### config.mk
export PLATFORM = asap7
export DESIGN_NAME = tohost_monitor
export DESIGN_NICKNAME = d
export VERILOG_FILES = /design/src/rtl/tohost_monitor.sv
export SDC_FILE = /design/constraint.sdc
export NUM_CORES = 1
export LEC_CHECK = 0
export ABC_AREA = 1
export BUFFER_PORTS_ARGS = -buffer_cell BUFx2_ASAP7_75t_R
export CAP_MARGIN = 20
export CELL_PAD_IN_SITES_DETAIL_PLACEMENT = 0
export CELL_PAD_IN_SITES_GLOBAL_PLACEMENT = 1
export CORE_UTILIZATION = 46
export CORNER = BC
export CTS_CLUSTER_SIZE = 8
export DETAILED_ROUTE_END_ITERATION = 10
export PLACE_DENSITY_LB_ADDON = 0.1
export SLEW_MARGIN = 5
export SYNTH_ARGS = -nofsm -noshare
export SYNTH_HDL_FRONTEND = slang
export SYNTH_SLANG_ARGS = --single-unit
### constraint.sdc
# times in ps, capacitances in fF
create_clock -name clk -period 380 [get_ports clk]
set_input_delay 38 -clock clk [delete_from_list [all_inputs] [get_ports clk]]
set_output_delay 38 -clock clk [all_outputs]
set_load 10 [all_outputs]
### src/rtl/tohost_monitor.sv
`default_nettype none
// ============================================================================
// Module   : tohost_monitor
// Purpose  : Passive watcher on a core's data-memory write port. It detects
//            the RISC-V style "tohost" exit write and reports the test
//            outcome. An optional watchdog (TOHOST_TIMEOUT_EN) ends the test
//            if no exit write arrives in time.
// Macro    : TOHOST_TIMEOUT_EN - define it to compile the watchdog in.
//            Leave it undefined and timeout is tied low, so the monitor can
//            stay in RUN for ever.
// Ports    : clk          - the single clock; all state changes on its rising edge
//            rst_n        - asynchronous, active-low reset
//            mem_we       - core data-memory write enable
//            mem_addr     - core data-memory byte address
//            mem_wdata    - core data-memory write data
//            done         - sticky; the test has ended (exit or timeout)
//            pass         - sticky; exit code 0 was received
//            fail_code    - exit code (mem_wdata[31:1]) of a failing exit
//            timeout      - sticky; the watchdog expired before any exit write
//            cycle_count  - cycles spent in RUN; saturates at all-ones
// Revision : 1.0 - initial release
// ============================================================================
module tohost_monitor #(
    parameter logic [31:0] TOHOST_ADDR    = 32'h8000_1000,
    parameter int unsigned TIMEOUT_CYCLES = 5000
) (
    input  logic        clk,
    input  logic        rst_n,
    input  logic        mem_we,
    input  logic [31:0] mem_addr,
    input  logic [31:0] mem_wdata,
    output logic        done,
    output logic        pass,
    output logic [30:0] fail_code,
    output logic        timeout,
    output logic [31:0] cycle_count
);

    typedef enum logic [1:0] {
        RUN     = 2'd0,
        PASS    = 2'd1,
        FAIL    = 2'd2,
        TIMEOUT = 2'd3
    } state_t;

    state_t state;

    // An exit write needs an exact address match and bit 0 set. With bit 0
    // clear, a write to tohost is a syscall request and is not an exit.
    logic exit_write;
    logic exit_clean;

    assign exit_write = mem_we && (mem_addr == TOHOST_ADDR) && mem_wdata[0];
    assign exit_clean = (mem_wdata[31:1] == 31'd0);

`ifdef TOHOST_TIMEOUT_EN
    // Last RUN cycle the watchdog allows. Leaving RUN on this cycle freezes
    // cycle_count at exactly TIMEOUT_CYCLES.
    localparam logic [31:0] TIMEOUT_LAST = 32'(TIMEOUT_CYCLES - 1);
`else
    assign timeout = 1'b0;
`endif

    always_ff @(posedge clk or negedge rst_n) begin
        if (!rst_n) begin
            state       <= RUN;
            done        <= 1'b0;
            pass        <= 1'b0;
            fail_code   <= 31'd0;
            cycle_count <= 32'd0;
`ifdef TOHOST_TIMEOUT_EN
            timeout     <= 1'b0;
`endif
        end else begin
            case (state)
                RUN: begin
                    // The exit-write cycle itself is counted.
                    if (cycle_count != 32'hFFFF_FFFF) begin
                        cycle_count <= cycle_count + 32'd1;
                    end
                    if (exit_write) begin
                        done <= 1'b1;
                        if (exit_clean) begin
                            state <= PASS;
                            pass  <= 1'b1;
                        end else begin
                            state     <= FAIL;
                            fail_code <= mem_wdata[31:1];
                        end
                    end
`ifdef TOHOST_TIMEOUT_EN
                    // An exit write on the same cycle takes priority over
                    // the watchdog.
                    else if (cycle_count == TIMEOUT_LAST) begin
                        state   <= TIMEOUT;
                        done    <= 1'b1;
                        timeout <= 1'b1;
                    end
`endif
                end
                // PASS, FAIL and TIMEOUT are absorbing. Only reset leaves them.
                default: begin
                    state <= state;
                end
            endcase
        end
    end

endmodule
`default_nettype wire

# Word level (Yosys, flattened, before mapping)

Index checks and enable logic that the tools add are counted.

Register bits after elaboration: 67
Input bits: 67
Word-level logic and storage cells: 18

$add $sub $neg: 1
Eq/ne operators: 2
Multiplexer cells: 1
Bitwise gates (word level): 1
Reductions and logical operators: 8

Operators with widths:

| kind                                           | count |
|---|---|
| adder 32 x 1 -> 32 bit (second input constant) | 1 |
| == test 32 bit (second input constant)         | 1 |
| inequality test 32 bit (second input constant) | 1 |
| zero test 31 bit                               | 1 |
| AND reduction 3 bit                            | 2 |
| AND reduction 2 bit                            | 2 |
| logical AND 1 bit                              | 2 |
| zero test 2 bit                                | 1 |
| two-way mux 2 bit                              | 1 |
| NOT 1 bit                                      | 1 |

# Longest topological paths before layout

Gate-level depths: netlist (run 1).

Depth in word-level cells: 4
Gate-level depth with buffers: 9
Depth with buffers taken out: 8

# Least setup slack after synthesis (run 1)

No wires, ideal clock.

Path type: reg-to-reg
Start point: reg cycle_count[4]
End point: reg cycle_count[13]
Library setup time: 15.6 ps
Arrival time: 196.1 ps
Required time: 364.4 ps
Setup slack: 168.3 ps
Stages on the path, launching flop included: 10
Path through: DFFASRHQNx1 NOR2x1 NAND2x1 NOR2x2 NAND2x2 OAI21x1 BUFx6f BUFx12f NOR2x2 XOR2x1

Word-level cells in the longest chain between the ends: 2
Elaborated cells between the ends (all ways): 3

Ends and longest elaborated chain:

| element                                                        | RTL line | RTL |
|---|---|---|
| start, declared                                                | 36       | `output logic [31:0] cycle_count` |
| start signal, assigned                                         | 79       | `cycle_count <= cycle_count + 32'd1;` |
| branches (longest 2 deep; another with adder 32 x 1 -> 32 bit) | --       |  |

Parallel ways; which one is timed is not known.
A chain may end at the register's enable or synchronous reset.

# Final worst setup path (run 1)

Start point: reg cycle_count[0]
End point: reg cycle_count[7]

Same word-level chain as after synthesis.

==> results of run 1 <==
[worst max-delay path, cell delays in order (launching register included)]
cell and delay (ps):
DFFASRHQNx1 57, NOR2x2 21, NAND2x2 19, NOR2x2 17
NAND2x2 17, OAI21x1 10, BUFx3 35, NOR2x1 27
XOR2x2 30
[logic make-up after synthesis]
kind of cell              synth area share (%)
and+or+nand+nor                           41.2
buffers and inverters                     7.77
DFF                                       37.4
AOI/OAI and AO/OA                         9.34
xor gates and xnor gates                  4.21
other                                    0.129
[final cells by class]
| cell class | instances | area [um^2] | share of cell area [%] |
|---|---|---|---|
| clock buffers | 14 | 1.92 | 2.30 |
| clock inverters | 2 | 0.146 | 0.174 |
| inverters | 83 | 3.65 | 4.36 |
| multi-input cells | 346 | 37.1 | 44.4 |
| flip-flops and latches | 67 | 25.4 | 30.4 |
| well taps | 88 | 2.57 | 3.07 |
| tie cells | 68 | 2.97 | 3.55 |
| repair buffers | 134 | 9.87 | 11.8 |
[metal layers]
layer	vias up	wire [um]	GRT usage (%)
M7	-	0	0
M4	92	139	3.52
M3	264	663	17.2
M5	0	87	3.97
M6	0	0	0
M1	1858	-	-
M2	2595	496	18.8
[registers in the layout (all words and copies together), names as in the netlist]
signal / count
fail_code: 31
cycle_count: 32
done: 1
pass: 1
state: 2
[cell usage in the layout (no fill, tap or decap), drive strengths merged, types with 2 or more instances in the layout]
| cell type | instances |
|---|---|
| NAND2 | 105 |
| AND2 | 7 |
| AND4 | 2 |
| AND3 | 4 |
| OAI21 | 39 |
| NOR3 | 9 |
| DFFASRHQN | 67 |
| XOR2 | 16 |
| INV | 85 |
| NAND3 | 34 |
| NOR2 | 113 |
| AOI21 | 13 |
| AO21 | 2 |
| TIEHI | 67 |
| BUF | 148 |
[power groups by stage]
stage | sequential, mW | combinational (mW) | clock [mW]
6_report | 0.146 | 0.0408 | 0.233
5_1_grt | 0.146 | 0.0433 | 0.245
4_1_cts | 0.146 | 0.0409 | 0.235
3_5_place_dp | 0.150 | 0.0409 | 0
3_3_place_gp | 0.150 | 0.0408 | 0
2_1_floorplan | 0.150 | 0.0141 | 0
[worst max path at each step]
| stage | endpoint | slack (ps) | start | depth (start not counted) |
|---|---|---|---|---|
| after CTS | cycle_count[7] | 118 | cycle_count[0] | 8 |
| after floorplan | cycle_count[13] | 168 | cycle_count[4] | 9 |
| final | cycle_count[7] | 103 | cycle_count[0] | 8 |
| after global placement | cycle_count[7] | 124 | cycle_count[4] | 8 |
| after global routing | cycle_count[7] | 98 | cycle_count[0] | 8 |
| after detailed placement | cycle_count[7] | 122 | cycle_count[4] | 8 |
[metrics by stage]
| step | cell area (um^2) | hold WS [ps] | util, % | worst slack, ps |
|---|---|---|---|---|
| after floorplan | 70.8 | 21.1 | - | 168 |
| after global placement | 81.6 | 37.4 | 56.8 | 124 |
| after detailed placement | 81.6 | 37.4 | 56.8 | 122 |
| after CTS | 83.7 | 4.17 | 58.2 | 118 |
| after global routing | 83.7 | 2.52 | 58.2 | 98.3 |
| final | 83.7 | 5.45 | 58.2 | 103 |
==> results.yml, run 1 <==
setup_path:
  r2r_start: "cycle_count[0]"
  critical_path_class: "reg -> reg"
  cp_max_fo: 28
  endpoint_kind: "flip-flop"
  worstRegToRegCells: 8
  crit_arrival_ps: 311
  rrSetupSlack_ps: 103
  required_ps: 414
  cp-start-kind: "flip-flop"
  r2r-end: "cycle_count[7]"
global_routing:
  globalRouteTotalUtil_pct: 8.84
  grt_max_degree: 68
  gr-total-overflow: 0
  grt_pass1_vias: 4664
  grt_pass1_wl_um: 2200
synthesis:
  yosysWarnings: 1
  yosysSeqAreaShare_pct: 37.4
  ys_dominant_reg_cell: "DFFASRHQNx1"
  async_flop_share_pct: 100
  yosysTopAreaCellShare_pct: 37.4
  synth_area_um2: 67.9
  avgSynthCellArea_um2: 0.132
  ys_ff_latch: 67
  synth_common_cells: "102 x NAND2x1, 102 x NOR2x1, 82 x INVx1"
  synth.largest_area_cell: "DFFASRHQNx1"
  synthTopCellsByArea: "DFFASRHQNx1 37%, NAND2x1 13%, NOR2x1 13%, NAND3x1 8.0%, OAI21x1 6.7%"
  synth_cell_types: 25
  syn_inst: 515
job:
  drv_cap: 0
clock_network:
  cts_num_sinks: 67
  cts_buffers: 9
  htree_levels: 3
  cts_resized: 0
  clockRootBuffer: "BUFx4"
  cts_tree: "done"
  hold_buffers: 0
  clk_path_buf_depth: 2
  clkLatencyLatePin_ps: 47
  cts_setup_buffers: 0
  clk_pin_slew_ps: 17
drt:
  drtIter0Drc: 70
  drc_errors: 0
  wirelength_um: 1390
  wire_per_inst_um: 1.73
  final_antenna_net_count: 0
  vias_per_cell: 6.00
  firstDrtPassIters: 4
  num_vias: 4809
timing:
  period_needed_ps: 277
  finalSetupTns_ps: 0
  max_slew_margin_pct: 29.2
  report.final.slew_viol_count: 0
  finClkSkew_ps: 2.71
  final_hold_viol_count: 0
  worstMarginPinSlew_ps: 226
  fmax_mhz: 3600
  fin_crit_sh_pct: 73.0
  setup_viol: 0
  rsz0062_at_grt: "no"
min_path:
  hold_class: "in -> reg"
  whs_endpoint: "fail_code[3]"
  hp-start: "mem_wdata[4]"
  whs_path_depth: 3
place:
  gp_congestion: 0.541
  placed_cells: 786
  portBuffers: 131
  dpl.hpwl_um: 1080
power:
  total_power_uw: 419
  clockPowerShare_pct: 55.5
  p_comb_share_pct: 9.7
  intPower_uw: 294
  p_leak_nw: 40.5
  p_sw_uw: 125
  swShare_pct: 29.9
  seq_power_share_pct: 34.8
  powerDensity_mw_per_mm2: 5010
  peakVddDrop_v: 0.00155
layout:
  nNetsFinal: 776
  stdcell_count: 802
  layout-drive-gt1-share_pct: 25.4
  antennaDiodeCount: 0
  area_growth_pct: 23.2
  nFillCells: 813
floorplanning:
  initial_core_util_pct: 47.3
  dieHeight_um: 14.2
  dieArea_um2: 200
  core-area_um2: 144
  row_count: 44
  ioPinCount: 133
  dieWidth_um: 14.2
status:
  outcome: "finished clean"
(Power assumes the default switching activity.)
==> inputs of run 2 (changes only) <==
Settings changed: CORE_UTILIZATION 46 to 39.
Clock period 380 ps to 220 ps, I/O delays scaled along.
==> results.yml, run 2 (synthesis results as in run 1) <==
layout:
  nFillCells: 996
  antennaDiodeCount: 0
  seqCellArea_um2: 25.4
  stdcell_count: 890
  regMostFlops: "cycle_count"
  multi_input_comb_area_um2: 37.1
  final_cell_mix: "173 x BUFx2, 102 x NOR2x1, 102 x NAND2x1"
  nNetsFinal: 856
  final_core_util_pct: 53.2
  area_growth_pct: 33.1
  largest_reg_flops: 32
  reg_top3: "cycle_count (32), fail_code (31), state (2)"
  layout-drive-gt1-share_pct: 32.9
  layout_commonest_cell: "BUFx2"
  stdcell_area_um2: 90.4
place:
  dpl.hpwl_um: 1190
  placed_cell_area_um2: 84.6
  gp_congestion: 0.553
  placed_cells: 822
  portBuffers: 131
clock_network:
  cts_num_sinks: 67
  htree_levels: 3
  clk_path_buf_depth: 2
  clk_pin_slew_ps: 19
  cts_buffers: 9
  clkLatencyLatePin_ps: 48
  cts_tree: "done"
  clockRootBuffer: "BUFx4"
job:
  drv_cap: 0
power:
  seq_power_share_pct: 36.0
  peakVddDrop_v: 0.00263
  total_power_uw: 699
  powerDensity_mw_per_mm2: 7730
  swShare_pct: 33.7
  p_comb_share_pct: 12.7
  p_sw_uw: 236
  clockPowerShare_pct: 51.3
  p_leak_nw: 48.3
  intPower_uw: 463
floorplanning:
  dieHeight_um: 15.2
  dieArea_um2: 231
  ioPinCount: 133
  dieWidth_um: 15.2
  row_count: 48
  initial_core_util_pct: 39.9
  core-area_um2: 170
drt:
  vias_per_cell: 5.71
  num_vias: 5084
  m4WireLength_um: 123
  firstDrtPassIters: 3
  drc_errors: 0
  drtIter0Drc: 82
  wirelength_um: 1500
  routed-wl-m3_um: 741
  wl_m2_um: 548
  wire_per_inst_um: 1.69
  final_antenna_net_count: 0
setup_path:
  rrSetupSlack_ps: 7
  endpoint_kind: "flip-flop"
  required_ps: 254
  crit_arrival_ps: 247
  cp-start-kind: "flip-flop"
  cp_max_fo: 16
  critical_path_class: "reg -> reg"
status:
  outcome: "finished clean"
timing:
  period_needed_ps: 213
  final_hold_viol_count: 0
  hold_ws_ps: 1.63
  finClkSkew_ps: 3.30
  rsz0062_at_grt: "yes"
  fmax_mhz: 4700
  report.final.slew_viol_count: 0
  fin_crit_sh_pct: 96.7
  worstMarginPinSlew_ps: 71.4
  setup_viol: 0
  max_slew_margin_pct: 77.7
global_routing:
  grt_pass1_wl_um: 2410
  globalRouteTotalUtil_pct: 8.14
  gr-usage-m2_pct: 16.9
  grt_util_m4_pct: 2.90
  grt_busiest_layer: "M2"
  m3_usage_pct: 16.6
  grt_pass1_vias: 5141
  gr-total-overflow: 0
  grt_max_degree: 26
min_path:
  hold_class: "in -> reg"
[run 2: path summary, 6_finish.rpt]
kind | from | end | depth (start not counted)
max in group asynchronous | rst_n | fail_code[3] | 4
worst min register to register | done | done | 1
min in group asynchronous | rst_n | cycle_count[23] | 3
worst max-delay path | cycle_count[26] | cycle_count[23] | 8
worst max register to register | cycle_count[26] | cycle_count[23] | 8
worst min-delay path | mem_wdata[16] | fail_code[15] | 4
[run 2: through the flow]
step / worst slack [ps] / setup TNS [ps]
finish: 7.30 / 0
global route: -1.37 / -2.15
CTS: 1.28 / 0
detailed placement: -1.17 / -1.82
global placement: 1.59 / 0
floorplan: 8.25 / 0
[run 2: layout make-up]
cell class,count,share of cell area (%)
Multi-Input combinational cell,346,41.1
Clock buffer,11,1.53
Inverter,83,4.03
Clock inverter,5,0.451
Tie cell,68,3.29
Tap cell,96,3.10
Timing Repair Buffer,214,18.4
Sequential cell,67,28.1
[run 2: worst max-delay path, stage by stage, from the launching register on]
cell and delay, ps:
DFFASRHQNx1 46, NOR2x1 18, NAND2x1 18, NOR2x1 17
NAND2x1 14, OAI21x1 14, BUFx10 27, NOR2x1 15
XOR2x2 26
[run 2: metal layers]
metal,vias up,share of wire (%)
M3,252,49
M4,89,8.2
M5,0,5.9
M2,2720,36
M6,0,0
M1,2023,-
M7,-,0
[run 2: repair_timing]
item,4_1_cts,5_1_grt
gates resized for setup,0,1
endpoints found under the hold margin,55,6
hold buffers,36,6
setup buffers,1,9
endpoints found under the setup margin,3,4
pin swaps,0,4
[run 2: power groups by stage]
stage / Sequential, mW / Combinational [mW] / Clock, mW
6_report: 0.251 / 0.0889 / 0.359
5_1_grt: 0.251 / 0.0936 / 0.378
4_1_cts: 0.252 / 0.0866 / 0.363
3_5_place_dp: 0.259 / 0.0727 / 0
3_3_place_gp: 0.259 / 0.0724 / 0
2_1_floorplan: 0.259 / 0.0243 / 0
==> inputs of run 3 (changes only) <==
Settings changed: ABC_AREA 1 to default, CORE_UTILIZATION 39 to 37.
==> results.yml, run 3 <==
power:
  p_leak_nw: 38.8
  peakVddDrop_v: 0.00367
  powerDensity_mw_per_mm2: 9650
drt:
  final_antenna_net_count: 0
  wire_per_inst_um: 1.81
  drtIter0Drc: 81
  drc_errors: 0
  firstDrtPassIters: 3
  num_vias: 4147
  vias_per_cell: 6.19
  wirelength_um: 1210
synthesis:
  synth-xor-area-share_pct: 6.55
  ys_dominant_reg_cell: "DFFASRHQNx1"
  ys_ff_latch: 67
  synth.largest_area_cell: "DFFASRHQNx1"
  async_flop_share_pct: 100
  synth-compound-area-share_pct: 9.81
  synth_simple_gate_area_share_pct: 24.4
  yosysSeqAreaShare_pct: 49.4
  yosysTopAreaCellShare_pct: 49.4
  yosysWarnings: 1
  synth_common_cells: "72 x INVx1, 67 x DFFASRHQNx1, 46 x OR4x1"
  synth_comb_area_leader: "simple AND/OR/NAND/NOR gates"
  synth.most_common_cell: "INVx1"
  syn_inst: 352
  synth_area_um2: 51.4
  synthAdderAreaFrac_pct: 0
  avgSynthCellArea_um2: 0.146
  synthTopCellsByArea: "DFFASRHQNx1 49%, OR4x1 9.1%, OA21x2 6.5%, XNOR2x2 6.5%, INVx1 6.1%"
  synth_cell_types: 30
clock_network:
  cts_buffers: 9
  clk_path_buf_depth: 2
  cts_tree: "done"
  hold_buffers: 1
  clkLatencyLatePin_ps: 46
  cts_num_sinks: 67
  htree_levels: 3
  cts_resized: 0
  clockRootBuffer: "BUFx4"
  clk_pin_slew_ps: 16
  cts_setup_buffers: 0
setup_path:
  endpoint_kind: "flip-flop"
  cp_max_fo: 18
  rrSetupSlack_ps: 3
  required_ps: 253
  cp-start-kind: "flip-flop"
  critical_path_class: "reg -> reg"
  crit_arrival_ps: 250
min_path:
  hold_class: "in -> async"
timing:
  rsz0062_at_grt: "no"
  period_needed_ps: 217
  fin_crit_sh_pct: 98.8
  finalSetupTns_ps: 0
  final_hold_viol_count: 0
  setup_slack_ps: 2.58
  finClkSkew_ps: 2.86
  fmax_mhz: 4600
  setup_viol: 0
  report.final.slew_viol_count: 0
  hold_ws_ps: 1.58
  worstMarginPinSlew_ps: 103
  max_slew_margin_pct: 67.8
global_routing:
  grt_pass1_wl_um: 1920
  globalRouteTotalUtil_pct: 7.89
  grt_max_degree: 40
  gr-total-overflow: 0
  grt_pass1_vias: 4086
layout:
  reg_top3: "cycle_count (32), fail_code (31), state (2)"
  layout-drive-gt1-share_pct: 43.5
  layout_commonest_cell: "BUFx2"
  nNetsFinal: 646
  final_cell_mix: "135 x BUFx2, 72 x INVx1, 67 x DFFASRHQNx1, 67 x TIEHIx1, 46 x OR4x1"
  regMostFlops: "cycle_count"
  stdcell_area_um2: 70.1
  antennaDiodeCount: 0
  area_growth_pct: 36.3
  largest_reg_flops: 32
floorplanning:
  dieHeight_um: 13.8
  dieArea_um2: 190
  ioPinCount: 133
  row_count: 43
  dieWidth_um: 13.8
  initial_core_util_pct: 37.8
  core-area_um2: 136
status:
  outcome: "finished clean"
place:
  gp_congestion: 0.525
  portBuffers: 131
  dpl.hpwl_um: 963
  place_ws_ps: 2.73
  placed_cell_area_um2: 68.1
job:
  drv_cap: 0
-- run 3: path summary, 6_finish.rpt --
path	start	to	cells after the start
setup / recovery	cycle_count[6]	cycle_count[24]	6
min in group clk	mem_wdata[28]	fail_code[27]	3
setup reg to reg	cycle_count[6]	cycle_count[24]	6
max in group asynchronous	rst_n	cycle_count[18]	3
hold / removal	rst_n	fail_code[4]	2
hold reg to reg	pass	pass	2
-- run 3: power by group --
group	leakage, nW	switching (mW)	internal, mW
registers	6.67	0.0000000000134	0.248
clock network	1.58	0.156	0.216
logic	30.6	0.0331	0.0236
-- run 3: per-layer routing --
layer	wire length (um)	share of wire (%)	vias to the layer above	track usage (%)
M5	85	7.0	0	3.87
M7	0	0	-	0
M4	91	7.5	91	3.48
M2	451	37	2263	16.3
M3	585	48	219	15.3
M6	0	0	0	0
M1	-	-	1574	-
-- run 3: cells by family after synthesis --
kind of cell,count (synthesis)
DFF,67
AOI/OAI and AO/OA,47
buffers and inverters,90
other,2
and+or+nand+nor,125
xor gates and xnor gates,21
-- run 3: final cells by class --
type / instances / area (um^2)
Fill cell: 774 / 66.0
Sequential cell: 67 / 25.4
Multi-Input combinational cell: 193 / 21.0
Timing Repair Buffer: 168 / 13.1
Inverter: 72 / 3.15
Tie cell: 68 / 2.97
Tap cell: 86 / 2.51
Clock buffer: 16 / 1.95
-- run 3: critical path, stage by stage (launching register included) --
cell         delay (ps)
DFFASRHQNx1          48
OR5x1                40
OR3x1                27
OA31x2               21
BUFx6f               18
AND3x1               22
XNOR2x2              22
-- run 3: per-stage QoR --
stage / power, mW / util [%] / instances
floorplan: 0.271 / - / 418
global placement: 0.311 / 50.0 / 653
detailed placement: 0.311 / 50.0 / 653
CTS: 0.683 / 51.5 / 670
global route: 0.701 / 51.5 / 670
finish: 0.677 / 51.5 / 670
